## config.mk

```make
export PLATFORM = asap7
export DESIGN_NAME = puntaje_ctrl
export DESIGN_NICKNAME = d
export VERILOG_FILES = /design/src/rtl/puntaje_pkg.sv /design/src/rtl/rr_arbiter.sv /design/src/rtl/puntaje_ctrl.sv
export SDC_FILE = /design/constraint.sdc
export NUM_CORES = 1
export LEC_CHECK = 0
export ABC_AREA = 1
export BUFFER_PORTS_ARGS = -buffer_cell BUFx3_ASAP7_75t_R
export CAP_MARGIN = 20
export CORE_MARGIN = 1
export CORE_UTILIZATION = 60
export CORNER = BC
export CTS_CLUSTER_SIZE = 10
export DETAILED_ROUTE_END_ITERATION = 8
export PLACE_DENSITY = 0.82
export SYNTH_ARGS = -nofsm -noshare
export SYNTH_HDL_FRONTEND = slang
export SYNTH_SLANG_ARGS = --single-unit
```

## constraint.sdc

```tcl
# times in ps, capacitances in fF
create_clock -name clk_puntaje -period 510 [get_ports clk_puntaje]
set_input_delay 25.5 -clock clk_puntaje [delete_from_list [all_inputs] [get_ports clk_puntaje]]
set_output_delay 25.5 -clock clk_puntaje [all_outputs]
set_load 3 [all_outputs]
```

## src/rtl/puntaje_pkg.sv

```systemverilog
// puntaje_pkg: shared constants and FSM state type for the score-update controller
package puntaje_pkg;
  localparam logic [2:0] PRESENTE_START = 3'd1;
  localparam logic [2:0] PRESENTE_PLAY  = 3'd2;
  localparam logic [2:0] PRESENTE_OVER  = 3'd4;
  localparam int W_PTS_DEF = 9;
  typedef enum logic [1:0] {IDLE, APPLY, WAIT} fsm_t;
endpackage

```

## src/rtl/rr_arbiter.sv

```systemverilog
// rr_arbiter: combinational round-robin pick of the first request at or after ptr
//   req: request levels; ptr: highest-priority index
//   gnt: one-hot grant; idx: granted index; any: some request present
module rr_arbiter #(
  parameter int N_REQ = 4,
  localparam int IW = N_REQ > 1 ? $clog2(N_REQ) : 1
) (
  input  logic [N_REQ-1:0] req,
  input  logic [IW-1:0]    ptr,
  output logic [N_REQ-1:0] gnt,
  output logic [IW-1:0]    idx,
  output logic             any
);
  logic [IW-1:0] w_j;
  // walk offsets from farthest to nearest so the nearest request to ptr wins
  always_comb begin
    gnt = '0;
    idx = '0;
    any = 1'b0;
    w_j = '0;
    for (int k = N_REQ - 1; k >= 0; k--) begin
      w_j = IW'((int'(ptr) + k) % N_REQ);
      if (req[w_j]) begin
        gnt = '0;
        gnt[w_j] = 1'b1;
        idx = w_j;
        any = 1'b1;
      end
    end
  end
endmodule

```

## src/rtl/puntaje_ctrl.sv

```systemverilog
// puntaje_ctrl: arbitrated saturating score updates with clear-on-start and session record
//   clk_puntaje/rst_n: clock, asynchronous active-low reset
//   presente: game FSM state; req/amt/sub: per-requester update requests
//   ack: one-hot completion pulse; puntos: score; record: best end-of-game score
//   sat: clipped-update pulse; busy: update in progress
module puntaje_ctrl
  import puntaje_pkg::*;
#(
  parameter int         N_REQ    = 4,
  parameter int         W_PTS    = W_PTS_DEF,
  parameter int         W_AMT    = 4,
  parameter logic [2:0] ST_START = PRESENTE_START,
  parameter logic [2:0] ST_PLAY  = PRESENTE_PLAY,
  parameter logic [2:0] ST_OVER  = PRESENTE_OVER
) (
  input  logic                   clk_puntaje,
  input  logic                   rst_n,
  input  logic [2:0]             presente,
  input  logic [N_REQ-1:0]       req,
  input  logic [N_REQ*W_AMT-1:0] amt,
  input  logic [N_REQ-1:0]       sub,
  output logic [N_REQ-1:0]       ack,
  output logic [W_PTS-1:0]       puntos,
  output logic [W_PTS-1:0]       record,
  output logic                   sat,
  output logic                   busy
);
  localparam int IW = N_REQ > 1 ? $clog2(N_REQ) : 1;
  fsm_t             r_state;
  logic [IW-1:0]    r_ptr, r_idx, w_idx;
  logic [N_REQ-1:0] r_gnt, w_gnt;
  logic [W_AMT-1:0] r_amt;
  logic             r_sub;
  logic [2:0]       r_prev;
  logic             w_any, w_clr, w_over, w_add_sat, w_sub_sat, w_clip;
  logic [W_PTS:0]   w_amt_x, w_sum;
  logic [W_PTS-1:0] w_new;

  rr_arbiter #(.N_REQ(N_REQ)) u_arb (
    .req(req),
    .ptr(r_ptr),
    .gnt(w_gnt),
    .idx(w_idx),
    .any(w_any)
  );

  // arithmetic one bit wider than the score so both overflow and underflow are visible
  assign w_amt_x   = (W_PTS + 1)'(r_amt);
  assign w_sum     = {1'b0, puntos} + w_amt_x;
  assign w_add_sat = w_sum[W_PTS];
  assign w_sub_sat = w_amt_x > {1'b0, puntos};
  assign w_new     = r_sub ? (w_sub_sat ? '0 : puntos - W_PTS'(r_amt))
                           : (w_add_sat ? '1 : w_sum[W_PTS-1:0]);
  assign w_clip    = r_sub ? w_sub_sat : w_add_sat;
  assign w_clr     = presente == ST_START && r_prev != ST_START;
  assign w_over    = presente == ST_OVER && r_prev != ST_OVER;

  always_ff @(posedge clk_puntaje or negedge rst_n) begin
    if (!rst_n) begin
      r_state <= IDLE;
      r_ptr   <= '0;
      r_idx   <= '0;
      r_gnt   <= '0;
      r_amt   <= '0;
      r_sub   <= 1'b0;
      r_prev  <= '0;
      puntos  <= '0;
      record  <= '0;
      ack     <= '0;
      sat     <= 1'b0;
      busy    <= 1'b0;
    end else begin
      r_prev <= presente;
      ack    <= '0;
      sat    <= 1'b0;
      if (w_over && puntos > record) record <= puntos;
      if (w_clr) puntos <= '0;
      case (r_state)
        IDLE: if (presente == ST_PLAY && w_any) begin
          r_idx   <= w_idx;
          r_gnt   <= w_gnt;
          r_amt   <= amt[int'(w_idx)*W_AMT +: W_AMT];
          r_sub   <= sub[w_idx];
          r_state <= APPLY;
          busy    <= 1'b1;
        end
        APPLY: begin
          // a clear on the same edge wins; the requester is still acknowledged
          if (!w_clr) begin
            puntos <= w_new;
            sat    <= w_clip;
          end
          ack     <= r_gnt;
          r_ptr   <= r_idx == IW'(N_REQ - 1) ? '0 : r_idx + 1'b1;
          r_state <= WAIT;
        end
        default: begin
          r_state <= IDLE;
          busy    <= 1'b0;
        end
      endcase
    end
  end
endmodule

```

==> results.sh, run 1 <==
export IMPL_arrival_ps=351
export IMPL_ios=53
export IMPL_dr_pass1_iters=3
export IMPL_grt_pass1_wl_um=1470
export IMPL_cts_sinks=42
export IMPL_use_m2_pct=20.9
export IMPL_final_common_cell="INVx1"
export IMPL_clkLatencyLatePin_ps=40
export IMPL_hpwlAfterDp_um=686
export IMPL_start_util_pct=60.9
export IMPL_setup_ws_ps=186
export IMPL_multi_input_area_sq_um=27.9
export IMPL_reg2reg_slack_ps=186
export IMPL_setup_viol=0
export IMPL_synth_cells=378
export IMPL_cts_buffers=5
export IMPL_cp_end_kind="flop"
export IMPL_drt_wl_total_um=852
export IMPL_ant_nets=0
export IMPL_finalMaxSlewViolations=0
export IMPL_min_period_over_period_pct=63.5
export IMPL_p_per_area_nw_per_um2=17100
export IMPL_power_switching_mw=0.504
export IMPL_clock_skew_ps=4.49
export IMPL_fin_area_sq_um=56.8
export IMPL_synth_seq_cells=42
export IMPL_nNetsFinal=508
export IMPL_path_cells="NOR2x1 -> OAI21x1 -> NAND2x1 -> AOI21x1 -> NAND2x2 -> NAND2x2 -> OR2x2 -> NAND2x1 -> NAND2x2"
export IMPL_post_place_ws_ps=191
export IMPL_period_minus_slack_ps=324
export IMPL_finalWeightedCongestion=0.557
export IMPL_cts_root_buf="BUFx2"
export IMPL_via_count=3341
export IMPL_start_kind="flop"
export IMPL_clockPowerShare_pct=8.0
export IMPL_cts_tree="done"
export IMPL_slowest_delay_ps=114
export IMPL_fmax_mhz=3090
export IMPL_yosysSeqAreaShare_pct=32.7
export IMPL_final_cell_mix="INVx1, NAND2x1, BUFx3"
export IMPL_post_dp_cell_area_sq_um=55.2
export IMPL_area_growth_pct=16.7
export IMPL_h_tree_depth=2
export IMPL_track_usage_pct=9.17
export IMPL_crit_type="reg2reg"
export IMPL_coreArea_sq_um=79.9
export IMPL_ir_worst_vdd_mv=4.01
export IMPL_rsz0062_at_grt="false"
export IMPL_worstMarginPinSlew_ps=171
export IMPL_use_m4_pct=2.58
export IMPL_status="finished, final reports clean"
export IMPL_drc=0
export IMPL_cp_slowest_cell="DFFASRHQNx1"
export IMPL_synth_warnings=1
export IMPL_drive_gt1_share_pct=26.5
export IMPL_synth_avg_cell_area_sq_um=0.129
export IMPL_top_usage_layer="M2"
export IMPL_syn_area_sq_um=48.7
export IMPL_hold_path_class="in2async"
export IMPL_antenna_cells=0
export IMPL_drt_iter0_markers=65
export IMPL_power_internal_mw=0.466
export IMPL_worst_slew_margin_rel_pct=46.7
export IMPL_grt_ovfl_total=0
export IMPL_regArea_sq_um=15.9
export IMPL_die_h_um=11.0
export IMPL_io_buffer_count=52
export IMPL_grt_max_degree=43
export IMPL_combPwrFrac_pct=67.5
export IMPL_grt_pass1_vias=3210
export IMPL_crit_top_cell="NAND2x2"
export IMPL_cp_data_required_time_ps=537
export IMPL_row_count=33
export IMPL_die_x_um=11.0
export IMPL_finalHoldViolCount=0
export IMPL_hold_slack_ps=1.74
export IMPL_setup_tns_ps=0
export IMPL_drv_cap=0
export IMPL_worst_path_max_fanout=20
export IMPL_swShare_pct=52.0
export IMPL_fill_cells=453
export IMPL_post_drt_wl_per_cell_um=1.57
export IMPL_use_m3_pct=18.9
export IMPL_ctsResizeCount=0
export IMPL_cts_buffer_depth=2
export IMPL_clk_pin_slew_ps=28
export IMPL_pwr_share_seq_pct=24.4
export IMPL_synth_cell_types=34
export IMPL_p_leak_nw=29.6
export IMPL_die_area_sq_um=121
export IMPL_avgViaCountPerCell=6.16
## routing by layer
| layer | wire, um | part of all wire [%] | vias up |
|---|---|---|---|
| M1 | - | - | 1341 |
| M2 | 320 | 38 | 1821 |
| M3 | 430 | 50 | 160 |
| M4 | 81 | 9.5 | 19 |
| M5 | 19 | 2.2 | 0 |
| M6 | 0 | 0 | 0 |
| M7 | 0 | 0 | - |
## sequential cells by signal, indices dropped and copies added, names as in the netlist
name	flops
r_idx	2
sat	1
ack	4
record	9
r_sub	1
r_gnt	4
r_amt	4
r_ptr	2
r_prev	3
busy	1
puntos	9
r_state	2
## metrics by stage
| step | cells | util [%] | power (mW) |
|---|---|---|---|
| detailed placement | 524 | 69.1 | 0.895 |
| CTS | 542 | 71.1 | 0.973 |
| finish | 542 | 71.1 | 0.969 |
| floorplan | 419 | - | 0.843 |
| global placement | 524 | 69.1 | 0.886 |
| global route | 542 | 71.1 | 1.01 |
## final cells by class
cell class                 count  area share (%)
tap                           66            3.39
sequential                    42            28.0
timing repair buffer          62            9.29
multi-input combinational    256            49.2
tie                           42            3.23
inverter                      66            5.34
clock buffer                   8            1.49
## power by group through the flow
stage                     Combinational (mW)  Sequential [mW]  Clock (mW)
after floorplan                        0.642            0.201           0
after global placement                 0.646            0.239           0
after detailed placement               0.654            0.241           0
final                                  0.655            0.237      0.0779
after CTS                              0.657            0.237      0.0788
after global routing                   0.685            0.242      0.0827
## cell usage after synthesis, drive strengths merged
cell        n  share of area (%)
XNOR2       2               0.66
NAND3       8                2.6
NOR3        1               0.33
FA          4                1.7
AO22        4                1.1
OA211       4               0.96
BUF        13                3.5
NAND2      60                 12
AND4        1               0.21
XOR2        5                1.6
OAI21      40                9.6
OAI22       2               0.60
NOR2       36                7.0
AND3        6                1.1
AOI21      38                9.1
INV        66                6.2
AO21       11                2.0
AOI22       5                1.5
OA21        4               0.84
OR3         1               0.18
TIEHI       1              0.090
OR4         1               0.21
AND2       16                3.2
MAJ         1               0.27
OR2         6                1.1
DFFASRHQN  42                 33
## worst paths after layout
path                       cells past startpoint                    to            startpoint
hold / removal                                 2  r_amt[2]$_DFFE_PN0P_                 rst_n
setup / recovery                               9  r_amt[1]$_DFFE_PN0P_  r_ptr[0]$_DFFE_PN0P_
max in group asynchronous                      2   puntos[7]$_DFF_PN0_                 rst_n
min in group clk_puntaje                       3  r_gnt[2]$_DFFE_PN0P_                req[2]
setup reg to reg                               9  r_amt[1]$_DFFE_PN0P_  r_ptr[0]$_DFFE_PN0P_
hold reg to reg                                1  r_idx[1]$_DFFE_PN0P_  r_idx[1]$_DFFE_PN0P_
## logic make-up (layout without fill, tap and decap cells)
logic type,after synthesis,in the layout,synth area share (%)
AOI/OAI and AO/OA,108,108,25.7
other,1,42,0.0899
and+or+nand+nor,136,136,27.5
xor gates and xnor gates,7,7,2.31
adders and majority gates,5,5,1.95
DFF,42,42,32.7
buffers and inverters,79,136,9.74
## timing repair
item                                   4_1_cts  5_1_grt
endpoints found under the hold margin       36        0
hold buffers                                10        0
setup buffers                                0        0
## worst max-delay path: cells and delay by family (launching register included)
family           cells  cell delay, ps
AO/OA/AOI/OAI        2              38
flip-flops           1             114
AND/OR/NAND/NOR      7             152
Power figures use the tool's default switching activity.
==> inputs of run 2 (changes only) <==
Settings changed: CORE_UTILIZATION 60 to 59, PLACE_DENSITY 0.82 to 0.81.
Clock period 510 ps to 330 ps, I/O delays scaled along.
==> results.sh, run 2 (synthesized netlist as in run 1, its figures left out) <==
export IMPL_power_switching_mw=0.790
export IMPL_period_minus_slack_ps=294
export IMPL_hpwlAfterDp_um=670
export IMPL_nNetsFinal=531
export IMPL_fin_area_sq_um=58.6
export IMPL_min_period_over_period_pct=89.2
export IMPL_via_count=3499
export IMPL_finalWeightedCongestion=0.531
export IMPL_clk_pin_slew_ps=28
export IMPL_reg_top3="puntos: 9 flops, record: 9 flops"
export IMPL_combPwrFrac_pct=69.5
export IMPL_regArea_sq_um=15.9
export IMPL_drive_gt1_share_pct=29.9
export IMPL_fill_cells=461
export IMPL_ctsResizeCount=0
export IMPL_pwr_share_seq_pct=22.2
export IMPL_multi_input_area_sq_um=27.9
export IMPL_worst_path_max_fanout=18
export IMPL_power_internal_mw=0.743
export IMPL_cts_buffers=5
export IMPL_clockPowerShare_pct=8.4
export IMPL_drc=0
export IMPL_finalMaxSlewViolations=0
export IMPL_clkLatencyLatePin_ps=40
export IMPL_drt_iter0_markers=46
export IMPL_ant_nets=0
export IMPL_cts_buffer_depth=2
export IMPL_avgViaCountPerCell=6.19
export IMPL_final_common_cell="INVx1"
export IMPL_post_drt_wl_per_cell_um=1.56
export IMPL_grt_pass1_vias=3413
export IMPL_finalHoldViolCount=0
export IMPL_setup_tns_ps=0
export IMPL_row_count=33
export IMPL_start_util_pct=60.6
export IMPL_grt_pass1_wl_um=1520
export IMPL_p_leak_nw=30.8
export IMPL_ios=53
export IMPL_cts_sinks=42
export IMPL_drt_wl_total_um=882
export IMPL_coreArea_sq_um=80.4
export IMPL_worst_slew_margin_rel_pct=55.6
export IMPL_dr_pass1_iters=3
export IMPL_final_cell_mix="INVx1, BUFx3, NAND2x1"
export IMPL_h_tree_depth=2
export IMPL_die_x_um=11.1
export IMPL_status="finished, final reports clean"
export IMPL_cts_root_buf="BUFx2"
export IMPL_grt_max_degree=26
export IMPL_hold_slack_ps=1.33
export IMPL_swShare_pct=51.5
export IMPL_p_per_area_nw_per_um2=26200
export IMPL_hold_path_class="in2reg"
export IMPL_drv_cap=0
export IMPL_post_dp_cell_area_sq_um=55.5
export IMPL_fmax_mhz=3400
export IMPL_area_growth_pct=20.4
export IMPL_worstMarginPinSlew_ps=142
export IMPL_cp_end_kind="flop"
export IMPL_die_area_sq_um=123
export IMPL_track_usage_pct=9.28
export IMPL_die_h_um=11.1
export IMPL_rsz0062_at_grt="false"
export IMPL_cp_data_required_time_ps=358
export IMPL_antenna_cells=0
export IMPL_setup_viol=0
export IMPL_clock_skew_ps=3.56
export IMPL_start_kind="flop"
export IMPL_io_buffer_count=52
export IMPL_crit_type="reg2reg"
export IMPL_cts_tree="done"
export IMPL_grt_ovfl_total=0
export IMPL_arrival_ps=323
export IMPL_ir_worst_vdd_mv=6.70
run 2: cell types whose count changed in the layout (fill, tap and decap cells not counted):
cell | before | now
BUFx8 | 1 | 0
INVx3 | 3 | 4
BUFx3 | 52 | 55
BUFx2 | 16 | 35
BUFx12 | 1 | 2
run 2: routing by layer:
metal	routed length, um	share of wire, %	vias up	global-route usage (%)
M1	-	-	1387	-
M2	324	37	1914	20.5
M3	456	52	176	19.6
M4	80	9.1	22	2.66
M5	20	2.3	0	2.32
M6	0	0	0	0
M7	0	0	-	0
run 2: cell type report:
class / count / area share, %
tie cells: 42 / 3.14
repair buffers: 85 / 11.9
clock buffers: 7 / 1.42
flip-flops and latches: 42 / 27.2
inverters: 66 / 5.18
well taps: 66 / 3.29
multi-input cells: 256 / 47.7
clock inverters: 1 / 0.124
run 2: final timing paths:
kind	slack [ps]	depth (start not counted)	startpoint	end
worst max-delay path	36	11	r_ptr[1]$_DFFE_PN0P_	r_sub$_DFFE_PN0P_
worst min-delay path	1	5	amt[6]	r_amt[2]$_DFFE_PN0P_
worst max register to register	36	11	r_ptr[1]$_DFFE_PN0P_	r_sub$_DFFE_PN0P_
worst min register to register	38	1	r_gnt[1]$_DFFE_PN0P_	ack[1]$_DFF_PN0_
max in group asynchronous	261	5	rst_n	r_ptr[1]$_DFFE_PN0P_
min in group asynchronous	9	4	rst_n	r_state[1]$_DFFE_PN0P_
run 2: critical path: stages, from the launching register on:
cell,delay (ps)
DFFASRHQNx1,83
INVx3,25
NAND3x1,16
NAND2x2,17
NOR2x2,14
AOI21x1,15
NAND2x2,15
NAND2x2,35
OR2x2,24
NAND2x1,9
NAND2x2,10
BUFx2,13
run 2: timing repair:
item / CTS / global route
hold buffers: 28 / 2
setup buffers: 0 / 0
hold endpoints to repair: 52 / 2
run 2: power by group through the flow:
stage	registers [mW]	logic (mW)	clock network, mW
finish	0.340	1.06	0.129
CTS	0.339	1.07	0.129
detailed placement	0.345	1.04	0
global placement	0.343	1.03	0
floorplan	0.311	0.993	0
global route	0.345	1.12	0.135
run 2: stage by stage:
stage          power (mW)  std cells  util, %  setup slack (ps)
2_1_floorplan        1.30        419        -              79.8
6_report             1.53        565     72.9              35.6
5_1_grt              1.60        565     72.9              25.0
3_5_place_dp         1.38        527     69.0              54.1
3_3_place_gp         1.37        527     69.0              58.6
4_1_cts              1.53        563     72.7              37.9
